<file path="src/rtl/puf_pkg.sv">
// Shared state encoding and default sizes for the ring-oscillator PUF response reader.
// Feature switch PUF_MAJ_VOTE_EN adds the per-bit vote count.
package puf_pkg;

    typedef enum logic [2:0] {
        IDLE,
        CLEAR,
        RUN,
        SETTLE,
        COMPARE,
        DONE
    } puf_state_e;

    localparam int CHAL_W_DEF    = 5;
    localparam int CNT_W_DEF     = 32;
    localparam int RESP_BITS_DEF = 8;

`ifdef PUF_MAJ_VOTE_EN
    localparam int VOTES = 3;
`endif

endpackage

</file>
<file path="src/rtl/puf_phase_timer.sv">
// Loadable down-counter timing one measurement phase; a phase of N cycles is loaded with N-1.
// done_o is high while the count sits at zero; load_i takes priority over counting.
module puf_phase_timer #(
    parameter int W = 11
) (
    input  logic         clk,
    input  logic         rst_n,
    input  logic         load_i,
    input  logic [W-1:0] load_val_i,
    output logic         done_o
);

    logic [W-1:0] cnt_q;

    always_ff @(posedge clk or posedge rst_n) begin
        if (rst_n) begin
            cnt_q <= '0;
        end else if (load_i) begin
            cnt_q <= load_val_i;
        end else if (cnt_q != '0) begin
            cnt_q <= cnt_q - W'(1);
        end
    end

    assign done_o = (cnt_q == '0);

endmodule

</file>
<file path="src/rtl/puf_resp_reader.sv">
// PUF measurement sequencer: clear/run/settle/compare per bit, RESP_BITS*T+1 cycles to resp_valid
// (3x per bit when PUF_MAJ_VOTE_EN is defined); resp is held under valid/ready until accepted.
module puf_resp_reader
    import puf_pkg::*;
#(
    parameter int CNT_W      = CNT_W_DEF,
    parameter int CHAL_W     = CHAL_W_DEF,
    parameter int RESP_BITS  = RESP_BITS_DEF,
    parameter int WIN_CYC    = 1024,
    parameter int SETTLE_CYC = 4,
    parameter int CLR_CYC    = 2
) (
    input  logic                 clk,
    input  logic                 rst_n,
    input  logic                 start,
    input  logic [CHAL_W-1:0]    chal_a_base,
    input  logic [CHAL_W-1:0]    chal_b_base,
    input  logic [CNT_W-1:0]     count_a,
    input  logic [CNT_W-1:0]     count_b,
    output logic                 osc_en,
    output logic                 cnt_clr,
    output logic [CHAL_W-1:0]    chal_a,
    output logic [CHAL_W-1:0]    chal_b,
    output logic                 busy,
    output logic [RESP_BITS-1:0] resp,
    output logic                 resp_valid,
    input  logic                 resp_ready,
    output logic                 tie
);

    localparam int MAX_CYC = (WIN_CYC > CLR_CYC)
                           ? ((WIN_CYC > SETTLE_CYC) ? WIN_CYC : SETTLE_CYC)
                           : ((CLR_CYC > SETTLE_CYC) ? CLR_CYC : SETTLE_CYC);
    localparam int TMR_W = $clog2(MAX_CYC + 1);
    localparam int IDX_W = (RESP_BITS > 1) ? $clog2(RESP_BITS) : 1;

    localparam logic [TMR_W-1:0] CLR_LD   = TMR_W'(CLR_CYC - 1);
    localparam logic [TMR_W-1:0] WIN_LD   = TMR_W'(WIN_CYC - 1);
    localparam logic [TMR_W-1:0] SET_LD   = TMR_W'(SETTLE_CYC - 1);
    localparam logic [IDX_W-1:0] LAST_IDX = IDX_W'(RESP_BITS - 1);

    puf_state_e           state_q, state_d;
    logic [IDX_W-1:0]     bit_q, bit_d;
    logic [CHAL_W-1:0]    base_a_q, base_a_d, base_b_q, base_b_d;
    logic [CHAL_W-1:0]    chal_a_q, chal_a_d, chal_b_q, chal_b_d;
    logic [RESP_BITS-1:0] resp_q, resp_d;
    logic                 busy_q, busy_d, resp_valid_q, resp_valid_d, tie_q, tie_d;
    logic                 osc_en_q, cnt_clr_q;
    logic                 tmr_load, tmr_done;
    logic [TMR_W-1:0]     tmr_ld_val;
    logic                 gt, eq, last_meas, meas_bit;

    assign gt = (count_a > count_b);
    assign eq = (count_a == count_b);

`ifdef PUF_MAJ_VOTE_EN
    // Same challenge pair is measured VOTES times; the bit is the majority of the outcomes.
    logic [1:0] vote_q, vote_d, ones_q, ones_d;

    assign last_meas = (vote_q == 2'(VOTES - 1));
    assign meas_bit  = ((ones_q + {1'b0, gt}) >= 2'd2);

    always_comb begin
        vote_d = vote_q;
        ones_d = ones_q;
        if (state_q == COMPARE) begin
            if (last_meas) begin
                vote_d = '0;
                ones_d = '0;
            end else begin
                vote_d = vote_q + 2'd1;
                ones_d = ones_q + {1'b0, gt};
            end
        end
    end

    always_ff @(posedge clk or posedge rst_n) begin
        if (rst_n) begin
            vote_q <= '0;
            ones_q <= '0;
        end else begin
            vote_q <= vote_d;
            ones_q <= ones_d;
        end
    end
`else
    assign last_meas = 1'b1;
    assign meas_bit  = gt;
`endif

    always_comb begin
        state_d      = state_q;
        bit_d        = bit_q;
        base_a_d     = base_a_q;
        base_b_d     = base_b_q;
        resp_d       = resp_q;
        busy_d       = busy_q;
        resp_valid_d = resp_valid_q;
        tie_d        = tie_q;
        tmr_load     = 1'b0;
        tmr_ld_val   = CLR_LD;

        case (state_q)
            IDLE: begin
                if (start) begin
                    state_d  = CLEAR;
                    base_a_d = chal_a_base;
                    base_b_d = chal_b_base;
                    bit_d    = '0;
                    resp_d   = '0;
                    tie_d    = 1'b0;
                    busy_d   = 1'b1;
                    tmr_load = 1'b1;
                end
            end
            CLEAR: begin
                if (tmr_done) begin
                    state_d    = RUN;
                    tmr_load   = 1'b1;
                    tmr_ld_val = WIN_LD;
                end
            end
            RUN: begin
                if (tmr_done) begin
                    state_d    = SETTLE;
                    tmr_load   = 1'b1;
                    tmr_ld_val = SET_LD;
                end
            end
            SETTLE: begin
                if (tmr_done) begin
                    state_d = COMPARE;
                end
            end
            COMPARE: begin
                tie_d    = tie_q | eq;
                state_d  = CLEAR;
                tmr_load = 1'b1;
                if (last_meas) begin
                    resp_d[bit_q] = meas_bit;
                    if (bit_q == LAST_IDX) begin
                        state_d  = DONE;
                        tmr_load = 1'b0;
                    end else begin
                        bit_d = bit_q + IDX_W'(1);
                    end
                end
            end
            DONE: begin
                resp_valid_d = 1'b1;
                if (resp_valid_q && resp_ready) begin
                    state_d      = IDLE;
                    resp_valid_d = 1'b0;
                    busy_d       = 1'b0;
                end
            end
            default: begin
                state_d = IDLE;
            end
        endcase

        // Challenges only move on entry to CLEAR, so they are frozen while the oscillators run.
        chal_a_d = chal_a_q;
        chal_b_d = chal_b_q;
        if (state_d == CLEAR) begin
            chal_a_d = base_a_d + CHAL_W'(bit_d);
            chal_b_d = base_b_d + CHAL_W'(bit_d);
        end
    end

    puf_phase_timer #(
        .W (TMR_W)
    ) u_timer (
        .clk        (clk),
        .rst_n      (rst_n),
        .load_i     (tmr_load),
        .load_val_i (tmr_ld_val),
        .done_o     (tmr_done)
    );

    always_ff @(posedge clk or posedge rst_n) begin
        if (rst_n) begin
            state_q      <= IDLE;
            bit_q        <= '0;
            base_a_q     <= '0;
            base_b_q     <= '0;
            chal_a_q     <= '0;
            chal_b_q     <= '0;
            resp_q       <= '0;
            busy_q       <= 1'b0;
            resp_valid_q <= 1'b0;
            tie_q        <= 1'b0;
            osc_en_q     <= 1'b0;
            cnt_clr_q    <= 1'b1;
        end else begin
            state_q      <= state_d;
            bit_q        <= bit_d;
            base_a_q     <= base_a_d;
            base_b_q     <= base_b_d;
            chal_a_q     <= chal_a_d;
            chal_b_q     <= chal_b_d;
            resp_q       <= resp_d;
            busy_q       <= busy_d;
            resp_valid_q <= resp_valid_d;
            tie_q        <= tie_d;
            osc_en_q     <= (state_d == RUN);
            cnt_clr_q    <= (state_d == CLEAR);
        end
    end

    assign osc_en     = osc_en_q;
    assign cnt_clr    = cnt_clr_q;
    assign chal_a     = chal_a_q;
    assign chal_b     = chal_b_q;
    assign busy       = busy_q;
    assign resp       = resp_q;
    assign resp_valid = resp_valid_q;
    assign tie        = tie_q;

endmodule

</file>
<file path="config.mk">
export PLATFORM = asap7
export DESIGN_NAME = puf_resp_reader
export DESIGN_NICKNAME = d
export VERILOG_FILES = /design/src/rtl/puf_pkg.sv /design/src/rtl/puf_phase_timer.sv /design/src/rtl/puf_resp_reader.sv
export SDC_FILE = /design/constraint.sdc
export NUM_CORES = 1
export LEC_CHECK = 0
export BUFFER_PORTS_ARGS = -buffer_cell BUFx2_ASAP7_75t_R
export CAP_MARGIN = 30
export CORE_ASPECT_RATIO = 0.9
export CORE_MARGIN = 2
export CORE_UTILIZATION = 55
export CORNER = BC
export DETAILED_ROUTE_END_ITERATION = 6
export PLACE_DENSITY = 0.88
export SLEW_MARGIN = 20
export SYNTH_ARGS = -nofsm -noshare
export SYNTH_HDL_FRONTEND = slang
export SYNTH_SLANG_ARGS = --single-unit
</file>
<file path="constraint.sdc">
# times in ps, capacitances in fF
create_clock -name clk -period 410 [get_ports clk]
set_input_delay 41 -clock clk [delete_from_list [all_inputs] [get_ports clk]]
set_output_delay 41 -clock clk [all_outputs]
set_load 1 [all_outputs]
</file>
== Word-level counts from Yosys, hierarchy flattened ==
Index checks and enable logic that the tools add are counted.
Cells by class
  multiplexer cells: 34
  reductions and logical operators: 11
  eq/ne operators: 11
  $add $sub $neg: 4
  $lt $le $gt $ge: 3
  bitwise gates (word level): 1
Operators by type and width (count)
  $eq A32 B32 Y1: 1
  $gt A32 B32 Y1: 1
  $mux W3: 8
  $mux W11: 2
  $mux W5: 4
  $pmux W10 S2: 1
  $pmux W3 S6: 1
  $pmux W8 S2: 1
  $logic_not A11 Y1: 1
  $reduce_bool A11 Y1: 1
  $sub A11 B1 Y11 const B: 1
  $add A5 B3 Y5: 2
  $mux W10: 1
  $eq A3 B2 Y1 const B: 3
  $eq A3 B3 Y1 const B: 3
  $bwmux W8: 1
  $mux W1: 8
  $mux W8: 1
  $eq A3 B1 Y1 const B: 2
  $pmux W3 S2: 1
  $reduce_bool A2 Y1: 3
  $lt A3 B4 Y1 const B: 1
  $ne A2 B2 Y1 const B: 2
  $pmux W1 S2: 2
  other kinds (11): 12
Storage, ports and cells
  word-level logic and storage cells: 77
  input port bits: 78
  output and inout port bits: 23
  register bits after elaboration: 50

== Depth between registers and ports, before layout ==
Gate-level depths: netlist of the first run.
  word-level depth: 6
  depth in mapped cells: 15
  gate-level depth less buffers: 14

== Hierarchy ==
From an unflattened synthesis of the first run, not the netlist that was laid out.
Unflattened totals
  cell total of the unflattened synthesis: 397
  area, all modules: 52.196 µm²
By module, submodules not included
  puf_resp_reader: times used 1, cells each 334, area an instance 42.865 µm², sequential area each 14.784 µm²
  puf_phase_timer: times used 1, cells each 63, area an instance 9.331 µm², sequential area each 4.170 µm²

== Worst setup path before layout of the first run ==
Ideal clock, no wire load.
  path type: register to register
  start: reg state_q[1]
  end: reg chal_a_q[4] (netlist: chal_a[4])
  data arrival time: 292.4 ps
  required time: 395.3 ps
  path buffers: 4
  clock period less this slack: 307.1 ps
  setup slack: 102.9 ps
  cell stages (with the launch flop): 15
  setup time: 14.7 ps
  cell sequence: DFFASRHQNx1 BUFx6f AND4x1 BUFx2 BUFx2 BUFx2 AO21x1 FAx1 INVx1 FAx1 INVx1 NAND2x1 XNOR2x2 AND2x2 AO21x2
Between the ends
  longest elaborated chain between the ends: 3
  elaborated cells between the ends (all ways): 16
  classes of those cells: 1 x add/sub; 6 x eq/ne; 8 x mux; 1 x reduce/logical
RTL lines
  start: declaration: RTL line puf_resp_reader.sv:42  | puf_state_e state_q, state_d;
  start signal: assignment: RTL line puf_resp_reader.sv:196  | state_q <= state_d;
  $logic_not A3 Y1: RTL line puf_resp_reader.sv:103  | case (state_q)
  $mux W5: RTL line puf_resp_reader.sv:103
  named net base_a_d[1]: RTL line puf_resp_reader.sv:44  | logic [CHAL_W-1:0] base_a_q, base_a_d, base_b_q, base_b_d;
  $add A5 B3 Y5: RTL line puf_resp_reader.sv:166  | chal_a_d = base_a_d + CHAL_W'(bit_d);
  end signal: assignment: RTL line puf_resp_reader.sv:200  | chal_a_q <= chal_a_d;
  end: declaration: RTL line puf_resp_reader.sv:45  | logic [CHAL_W-1:0] chal_a_q, chal_a_d, chal_b_q, chal_b_d;
The timed path passes the listed nets, and every way through them passes these cells.
A chain may end at the register's enable or synchronous reset.

== Final worst setup path of the first run ==
  start: reg state_q[0]
  end: reg chal_a_q[4] (netlist: chal_a[4])
Between the ends
  longest elaborated chain between the ends: 3
  elaborated cells between the ends (all ways): 16
  classes of those cells: 1 x add/sub; 6 x eq/ne; 8 x mux; 1 x reduce/logical
RTL lines
  $eq A3 B3 Y1 / $logic_not A3 Y1 (equally long branches): RTL line puf_resp_reader.sv:103
  $pmux W3 S2 (*): RTL line puf_resp_reader.sv:103
  named net bit_d[0]: RTL line puf_resp_reader.sv:43  | logic [IDX_W-1:0] bit_q, bit_d;
  $add A5 B3 Y5 (*): RTL line puf_resp_reader.sv:166
The timed path passes the listed nets; every way through them passes the cells marked *.

==> results of run 1 <==
## Yosys cell counts, types with 2 or more instances
cell	instances
AO22x1	5
NAND2x1	20
AO221x1	4
OA211x2	10
BUFx6f	2
INVx1	79
AND4x2	2
AOI21x1	7
OAI21x1	10
AND2x2	15
FAx1	4
BUFx2	7
AO21x1	24
MAJx2	5
AOI22x1	3
DFFASRHQNx1	50
AND4x1	9
XNOR2x2	26
XOR2x2	4
AO21x2	4
OA221x2	2
OA21x2	31
OR2x2	4
OR3x1	14
NOR2x1	15
AND3x1	15
## critical path: stages, from the launching register on
cell and delay, ps:
DFFASRHQNx1 75, NAND2x1 33, NOR2x1 20, NAND2x1 19
OA21x2 19, NAND2x1 15, AND2x2 23, FAx1 15
INVx1 13, FAx1 18, INVx1 14, NAND2x1 13
XNOR2x2 22, AND2x2 14, AO21x2 11
## kinds of logic after synthesis
group	after synthesis
compound gates	106
simple gates	102
buf+inv	93
flops	50
xor+xnor	30
fa+ha+maj	9
other cells	1
## metal layers
metal  part of all wire, %  wire (um)  up-vias
M7                       0          0        -
M6                       0          0        0
M5                     3.8         43        0
M4                      17        194       42
M3                      45        508      259
M2                      33        372     2029
M1                       -          -     1531
## worst min-delay path by stage
stage	from	to	slack, ps	cells after the start
after floorplan	resp_valid	resp_valid	40	1
after global placement	resp_valid	resp_valid	41	1
after detailed placement	resp_valid	resp_valid	42	1
after CTS	chal_b_base[3]	base_b_q[3]	9	2
after global routing	chal_b_base[3]	base_b_q[3]	7	2
final	chal_b_base[3]	base_b_q[3]	11	2
## power breakdown
group	switching [mW]	total (mW)	leakage (nW)	internal, mW
clock	0.0589	0.0793	0.348	0.0204
combinational	0.215	0.484	27.5	0.268
sequential	0.0580	0.324	5.59	0.266
total	0.332	0.887	33.5	0.555
## metrics by stage
stage	power, mW	setup WS [ps]	area (um2)	util [%]
3_5_place_dp	0.8126	80.09	62.37	68.96
3_3_place_gp	0.8023	85.10	62.37	68.96
6_report	0.8865	71.47	62.91	69.55
5_1_grt	0.9204	61.39	62.91	69.55
4_1_cts	0.8899	74.13	62.91	69.55
2_1_floorplan	0.7454	102.9	53.99	-
## state kept, by name, indices dropped and copies added, names as in the netlist, 3 cells and up
register	count
u_timer.cnt_q	11
base_b_q	5
base_a_q	5
resp	8
chal_a	5
bit_q	3
chal_b	5
state_q	3
## cell type report
class	instances	area [um2]	share of cell area, %
well taps	66	1.925	3.059
clock buffers	5	0.3645	0.5794
tie cells	50	2.187	3.476
repair buffers	105	7.727	12.28
clock inverters	2	0.1750	0.2781
multi-input cells	247	27.98	44.47
inverters	81	3.601	5.724
flip-flops and latches	50	18.95	30.13
==> flow_summary.json, run 1 <==
{
  "cts_root_buf": "BUFx2",
  "antenna-diode-count": 0,
  "max_freq_ghz": 2.954,
  "clk_latency_ps": 42,
  "die_y_um": 13.21,
  "worstSetupStartpointType": "flop",
  "cts_resized": 0,
  "seq_area_frac_synth_pct": 36.56,
  "maxCapViolCount": 0,
  "finalSetupViolCount": 0,
  "yosysTopAreaCell": "DFFASRHQNx1",
  "dr.first_iter.drc_count": 110,
  "netlist_area_um2": 51.85,
  "routed_wl_um": 1118,
  "syn_to_final_growth_pct": 21.35,
  "hold_buffers": 0,
  "fin_tns_setup_ps": 0,
  "cts_buffer_depth": 2,
  "synthTopCellsByArea": "DFFASRHQNx1 (37%), XNOR2x2 (8.0%), INVx1 (6.7%), OA21x2 (6.1%), AO21x1 (4.0%)",
  "ys_warn_count": 1,
  "grt_setup_unrepaired": "no",
  "crit_start": "state_q[0]",
  "crit_type": "reg -> reg",
  "htree_levels": 2,
  "synth_compound_area_share_pct": 23.03,
  "dr.pass1.iters": 3,
  "numCtsBuffers": 5,
  "dieArea_um2": 188.0,
  "portBuffers": 100,
  "grt_pass1_wl_um": 1777,
  "die_w_um": 14.23,
  "synth-seq-cells": 50,
  "routedWlPerCell_um": 1.845,
  "core_um2": 90.45,
  "cp-endpoint": "chal_a[4]",
  "final_layout_size_suffix_gt1_share_pct": 41.48,
  "gr-max-usage-layer": "M2",
  "path_max_fanout": 12,
  "grt_use_m2_pct": 13.93,
  "holdCritPathClass": "in -> reg",
  "reg2reg_slack_ps": 71,
  "routabilityCongestion": 0.5890,
  "critPathCaptureType": "flop",
  "r2r-end": "chal_a[4]",
  "fin_crit_ps": 338.5,
  "synth_xor_area_share_pct": 9.280,
  "grt_max_degree": 27,
  "cp.required_ps": 440,
  "leakagePower_nw": 33.47,
  "overflow": 0,
  "drc_errors": 0,
  "tightest_slew_ps": 155.3,
  "post-cts-setup-buffers": 0,
  "synth_top_area_share_pct": 36.56,
  "dpl.hpwl_um": 970,
  "synthFlopType": "DFFASRHQNx1",
  "rr_worst_depth": 14,
  "via_count": 3861,
  "layout_commonest_cell": "BUFx2",
  "final_cell_mix": "BUFx2 (105), INVx1 (79), DFFASRHQNx1 (50), TIEHIx1 (50), OA21x2 (31)",
  "clock-sinks": 50,
  "power.density_nw_per_um2": 14090,
  "dp_cells": 599,
  "period_share_pct": 82.57,
  "synthCells": 391,
  "reg2reg_from": "state_q[0]",
  "first_global_vias": 3749,
  "ant_nets": 0,
  "io_pins": 101,
  "synthAdderAreaFrac_pct": 2.840,
  "vias_per_cell": 6.371,
  "syn_area_per_cell_um2": 0.1326,
  "synth_cell_types": 46,
  "hold-worst-slack_ps": 10.54,
  "nets": 622,
  "vdd_drop_max_uv": 5395,
  "fill_cells": 468,
  "instances_no_fill": 606,
  "cp.arrival_ps": 369,
  "initial_core_util_pct": 57.32,
  "async_reset_ff_share_pct": 100.0,
  "finalHoldViolations": 0,
  "maxSlewHeadroom_pct": 51.46,
  "finClkSkew_ps": 4.032,
  "synth_comb_area_leader": "compound AO/OA/AOI/OAI gates",
  "grt_util_m4_pct": 5.692,
  "synth-simple-area-share_pct": 18.81,
  "status": "complete, no violations",
  "grt_util_m3_pct": 13.37,
  "fp-row-count": 33,
  "drv_slew": 0,
  "grt_use_total_pct": 7.128,
  "cts_tree": "built",
  "clk_pin_slew_worst_paths_ps": 33
}
(Power assumes the default switching activity.)
==> inputs of run 2 (changes only) <==
clock period = 320 ps   (was 410 ps; I/O delays follow)
==> flow_summary.json, run 2 (synthesized netlist as in run 1, its figures left out) <==
{
  "vias_per_cell": 6.390,
  "routed_wl_um": 1099,
  "status": "complete, no violations",
  "routabilityCongestion": 0.5774,
  "leakagePower_nw": 33.82,
  "cp.required_ps": 351,
  "grt_use_total_pct": 7.094,
  "pre_cts_ws_ps": 23.83,
  "fp-row-count": 33,
  "dr.pass1.iters": 3,
  "tightest_slew_ps": 118.2,
  "grt_setup_unrepaired": "no",
  "vdd_drop_max_uv": 7293,
  "largest_reg_flops": 11,
  "core_um2": 90.45,
  "via_count": 3904,
  "antenna-diode-count": 0,
  "regMostFlops": "u_timer.cnt_q",
  "wl_m3_um": 501,
  "die_w_um": 14.23,
  "clk_latency_ps": 43,
  "first_global_vias": 3863,
  "htree_levels": 2,
  "numCtsBuffers": 5,
  "post-cts-setup-buffers": 0,
  "maxCapViolCount": 0,
  "die_y_um": 13.21,
  "grt_max_degree": 51,
  "overflow": 0,
  "fin_tns_setup_ps": 0,
  "syn_to_final_growth_pct": 22.10,
  "drv_slew": 0,
  "maxSlewHeadroom_pct": 63.06,
  "cts_root_buf": "BUFx2",
  "power.density_nw_per_um2": 18050,
  "power_mw": 1.143,
  "cp.arrival_ps": 335,
  "critPathCaptureType": "flop",
  "holdCritPathClass": "in -> reg",
  "max_freq_ghz": 3.292,
  "crit_type": "reg -> reg",
  "finalSetupViolCount": 0,
  "dieArea_um2": 188.0,
  "drc_errors": 0,
  "routedWlPerCell_um": 1.799,
  "wl_m4_um": 198,
  "worstSetupStartpointType": "flop",
  "layout_commonest_cell": "BUFx2",
  "clock-sinks": 50,
  "dpl.hpwl_um": 945,
  "path_max_fanout": 11,
  "period_share_pct": 94.92,
  "clk_pin_slew_worst_paths_ps": 36,
  "finalHoldViolations": 0,
  "grt_pass1_wl_um": 1789,
  "portBuffers": 100,
  "m2_length_um": 364,
  "final_layout_size_suffix_gt1_share_pct": 42.02,
  "dr.first_iter.drc_count": 59,
  "reg2reg_slack_ps": 16,
  "finClkSkew_ps": 6.648,
  "cts_tree": "built",
  "nets": 627,
  "final_cell_mix": "BUFx2 (108), INVx1 (79), DFFASRHQNx1 (50), TIEHIx1 (50), OA21x2 (31)",
  "initial_core_util_pct": 57.32,
  "cts_buffer_depth": 2,
  "fin_crit_ps": 303.8,
  "io_pins": 101,
  "ant_nets": 0,
  "setup_ws_ps": 16.25
}
==> run 2: changes by cell type in the layout (fill, tap and decap cells not counted), sizes merged <==
| cell | change |
|---|---|
| BUF | +5 |
==> run 2: final cells by class <==
class	instances	area [um2]
timing repair buffer	110	8.121
fill	471	27.15
clock buffer	5	0.3645
inverter	81	3.601
clock inverter	2	0.1750
tap	66	1.925
multi-input combinational	247	27.98
sequential	50	18.95
tie	50	2.187
==> run 2: path summary, 6_finish.rpt <==
kind	start	endpoint	depth (start not counted)
worst min-delay path	chal_a_base[3]	base_a_q[3]	2
worst min register to register	resp_valid	resp_valid	1
worst max register to register	state_q[2]	chal_a[4]	12
worst max-delay path	state_q[2]	chal_a[4]	12
min in group asynchronous	rst_n	base_b_q[1]	3
max in group asynchronous	rst_n	cnt_clr	3
==> run 2: power by group <==
part           switching [mW]  leakage (nW)  internal (mW)  total, mW
combinational           0.291          27.9          0.348      0.640
clock                  0.0755         0.348         0.0258      0.101
sequential             0.0613          5.59          0.340      0.402
total                   0.428          33.8          0.715       1.14
==> run 2: critical path, stage by stage (launching register included) <==
cell and delay (ps):
DFFASRHQNx1 60, AND4x1 54, AO21x1 20, AO21x1 19, INVx1 15, FAx1 18, INVx1 12, FAx1 16
INVx1 13, NAND2x1 13, XNOR2x2 22, AND2x2 14, AO21x2 11
==> run 2: metal layers <==
metal  track usage (%)  up-vias  part of all wire, %
M3               13.81      267                   46
M7                   0        -                    0
M1                   -     1541                    -
M5               1.646        0                  3.1
M4               5.863       37                   18
M2               13.64     2059                   33
M6                   0        0                    0
==> run 2: repair_timing <==
item,in CTS,in global routing
setup endpoints to repair,0,0
resized for setup,0,0
endpoints found under the hold margin,0,3
hold buffers,0,3
==> run 2: through the flow <==
stage | hold WS [ps] | utilization (%) | cell area, um2 | instances
2_1_floorplan | 38.10 | - | 53.99 | 440
3_3_place_gp | 41.64 | 69.15 | 62.55 | 601
3_5_place_dp | 42.58 | 69.15 | 62.55 | 601
4_1_cts | 1.129 | 69.75 | 63.09 | 608
5_1_grt | 0.8114 | 69.99 | 63.31 | 611
6_report | 1.561 | 69.99 | 63.31 | 611
==> inputs of run 3 (changes only) <==
--- a/config.mk
+++ b/config.mk
@@ -7,3 +7,3 @@
 export LEC_CHECK = 0
-export BUFFER_PORTS_ARGS = -buffer_cell BUFx2_ASAP7_75t_R
+export BUFFER_PORTS_ARGS = -buffer_cell BUFx3_ASAP7_75t_R
 export CAP_MARGIN = 30
==> constraint.sdc (replaced) <==
# times in ps, capacitances in fF
create_clock -name clk -period 320 [get_ports clk]
set_input_delay 64 -clock clk [delete_from_list [all_inputs] [get_ports clk]]
set_output_delay 64 -clock clk [all_outputs]
set_load 1 [all_outputs]
==> flow_summary.json, run 3 (synthesized netlist as in run 1, its figures left out) <==
{
  "status": "complete, no violations",
  "die_y_um": 13.21,
  "clk_pin_slew_worst_paths_ps": 35,
  "nets": 625,
  "core_um2": 90.45,
  "maxSlewHeadroom_pct": 79.06,
  "power.density_nw_per_um2": 18320,
  "die_w_um": 14.23,
  "dieArea_um2": 188.0,
  "cts_tree": "built",
  "antenna-diode-count": 0,
  "fin_crit_ps": 310.3,
  "syn_to_final_growth_pct": 25.54,
  "via_count": 3856,
  "leakagePower_nw": 36.26,
  "hold_buffers": 0,
  "worstSetupStartpointType": "flop",
  "final_layout_size_suffix_gt1_share_pct": 41.91,
  "fin_tns_setup_ps": 0,
  "grt_pass1_wl_um": 1815,
  "wl_m4_um": 189,
  "routedWlPerCell_um": 1.825,
  "htree_levels": 2,
  "crit_type": "reg -> reg",
  "critPathCaptureType": "flop",
  "vdd_drop_max_uv": 7531,
  "routed_wl_um": 1113,
  "m2_length_um": 372,
  "critPathMaxStageDelay_ps": 64,
  "dpl.hpwl_um": 967.5,
  "cp.arrival_ps": 342,
  "cp_common_cell": "NAND2x1",
  "cp.required_ps": 351,
  "holdCritPathClass": "in -> reg",
  "fp-row-count": 33,
  "overflow": 0,
  "layout_commonest_cell": "BUFx3",
  "ant_nets": 0,
  "crit_chain": "BUFx3, NOR2x1, NAND2x1, OA21x2, NAND2x1, AND2x2, FAx1, INVx1, FAx1, INVx1, NAND2x1, XNOR2x2, AND2x2, AO21x2",
  "largest_reg_flops": 11,
  "grt_max_degree": 51,
  "portBuffers": 100,
  "maxCapViolCount": 0,
  "grt_setup_unrepaired": "no",
  "regMostFlops": "u_timer.cnt_q",
  "routabilityCongestion": 0.5768,
  "dr.first_iter.drc_count": 74,
  "cts_resized": 0,
  "final_cell_mix": "BUFx3 (107), INVx1 (79), DFFASRHQNx1 (50), TIEHIx1 (50), OA21x2 (31)",
  "io_pins": 101,
  "post-cts-setup-buffers": 0,
  "fill_cells": 485,
  "cts_root_buf": "BUFx2",
  "crit_path_top_delay_cell": "DFFASRHQNx1",
  "max_freq_ghz": 3.223,
  "clk_latency_ps": 43,
  "tightest_slew_ps": 67.02,
  "finalHoldViolations": 0,
  "wl_m3_um": 512,
  "dr.pass1.iters": 4,
  "finalSetupViolCount": 0,
  "vias_per_cell": 6.321,
  "finish.utilization_pct": 71.95,
  "period_share_pct": 96.95,
  "numCtsBuffers": 5,
  "clock-sinks": 50,
  "drv_slew": 0,
  "path_max_fanout": 8,
  "finClkSkew_ps": 4.828,
  "drc_errors": 0,
  "grt_use_total_pct": 7.278,
  "cts_buffer_depth": 2,
  "initial_core_util_pct": 57.32,
  "first_global_vias": 3862
}
run 3: routing by layer:
metal  global-route usage [%]  part of all wire, %
M2                      14.13                   33
M3                      14.09                   46
M4                      5.735                   17
M5                      1.900                  3.4
M6                          0                    0
M7                          0                    0
run 3: worst paths after layout:
path | startpoint | endpoint | cells past startpoint | slack, ps
min | chal_b_base[4] | base_b_q[4] | 2 | 31
min in group asynchronous | rst_n | u_timer.cnt_q[6] | 3 | 36
max in group asynchronous | rst_n | cnt_clr | 3 | 242
max | state_q[2] | chal_a[4] | 14 | 10
min reg2reg | resp_valid | resp_valid | 1 | 44
max reg2reg | state_q[2] | chal_a[4] | 14 | 10
run 3: critical path: cells and delay by family (launching register included):
| family | cells | cell delay [ps] |
|---|---|---|
| AO/OA/AOI/OAI | 2 | 31 |
| adder cells (fa/ha/maj) | 2 | 33 |
| XOR/XNOR | 1 | 21 |
| flip-flops | 1 | 64 |
| AND/OR/NAND/NOR | 6 | 93 |
| buffers and inverters | 3 | 52 |
run 3: report_power, final:
group	leakage, nW	internal, mW	switching [mW]
Combinational	30.2	0.375	0.292
Sequential	5.59	0.341	0.0651
Clock	0.513	0.0407	0.0778
run 3: through the flow:
stage / instances / hold slack [ps] / instance area (um2) / total power, mW / setup slack [ps]
6_report: 610 / 31.23 / 65.09 / 1.192 / 9.744
5_1_grt: 610 / 26.27 / 65.09 / 1.238 / 3.799
4_1_cts: 610 / 30.68 / 65.09 / 1.197 / 12.71
3_5_place_dp: 602 / 42.40 / 64.15 / 1.080 / 12.01
3_3_place_gp: 602 / 41.78 / 64.15 / 1.068 / 15.68
2_1_floorplan: 440 / 40.01 / 53.99 / 0.9551 / 6.347
run 3: layout make-up:
class | count | area (um2) | area share, %
Clock buffer | 6 | 0.5395 | 0.8289
Clock inverter | 2 | 0.3937 | 0.6048
Inverter | 81 | 3.601 | 5.533
Multi-Input combinational cell | 247 | 27.98 | 42.99
Sequential cell | 50 | 18.95 | 29.12
Tap cell | 66 | 1.925 | 2.957
Tie cell | 50 | 2.187 | 3.360
Timing Repair Buffer | 108 | 9.506 | 14.61
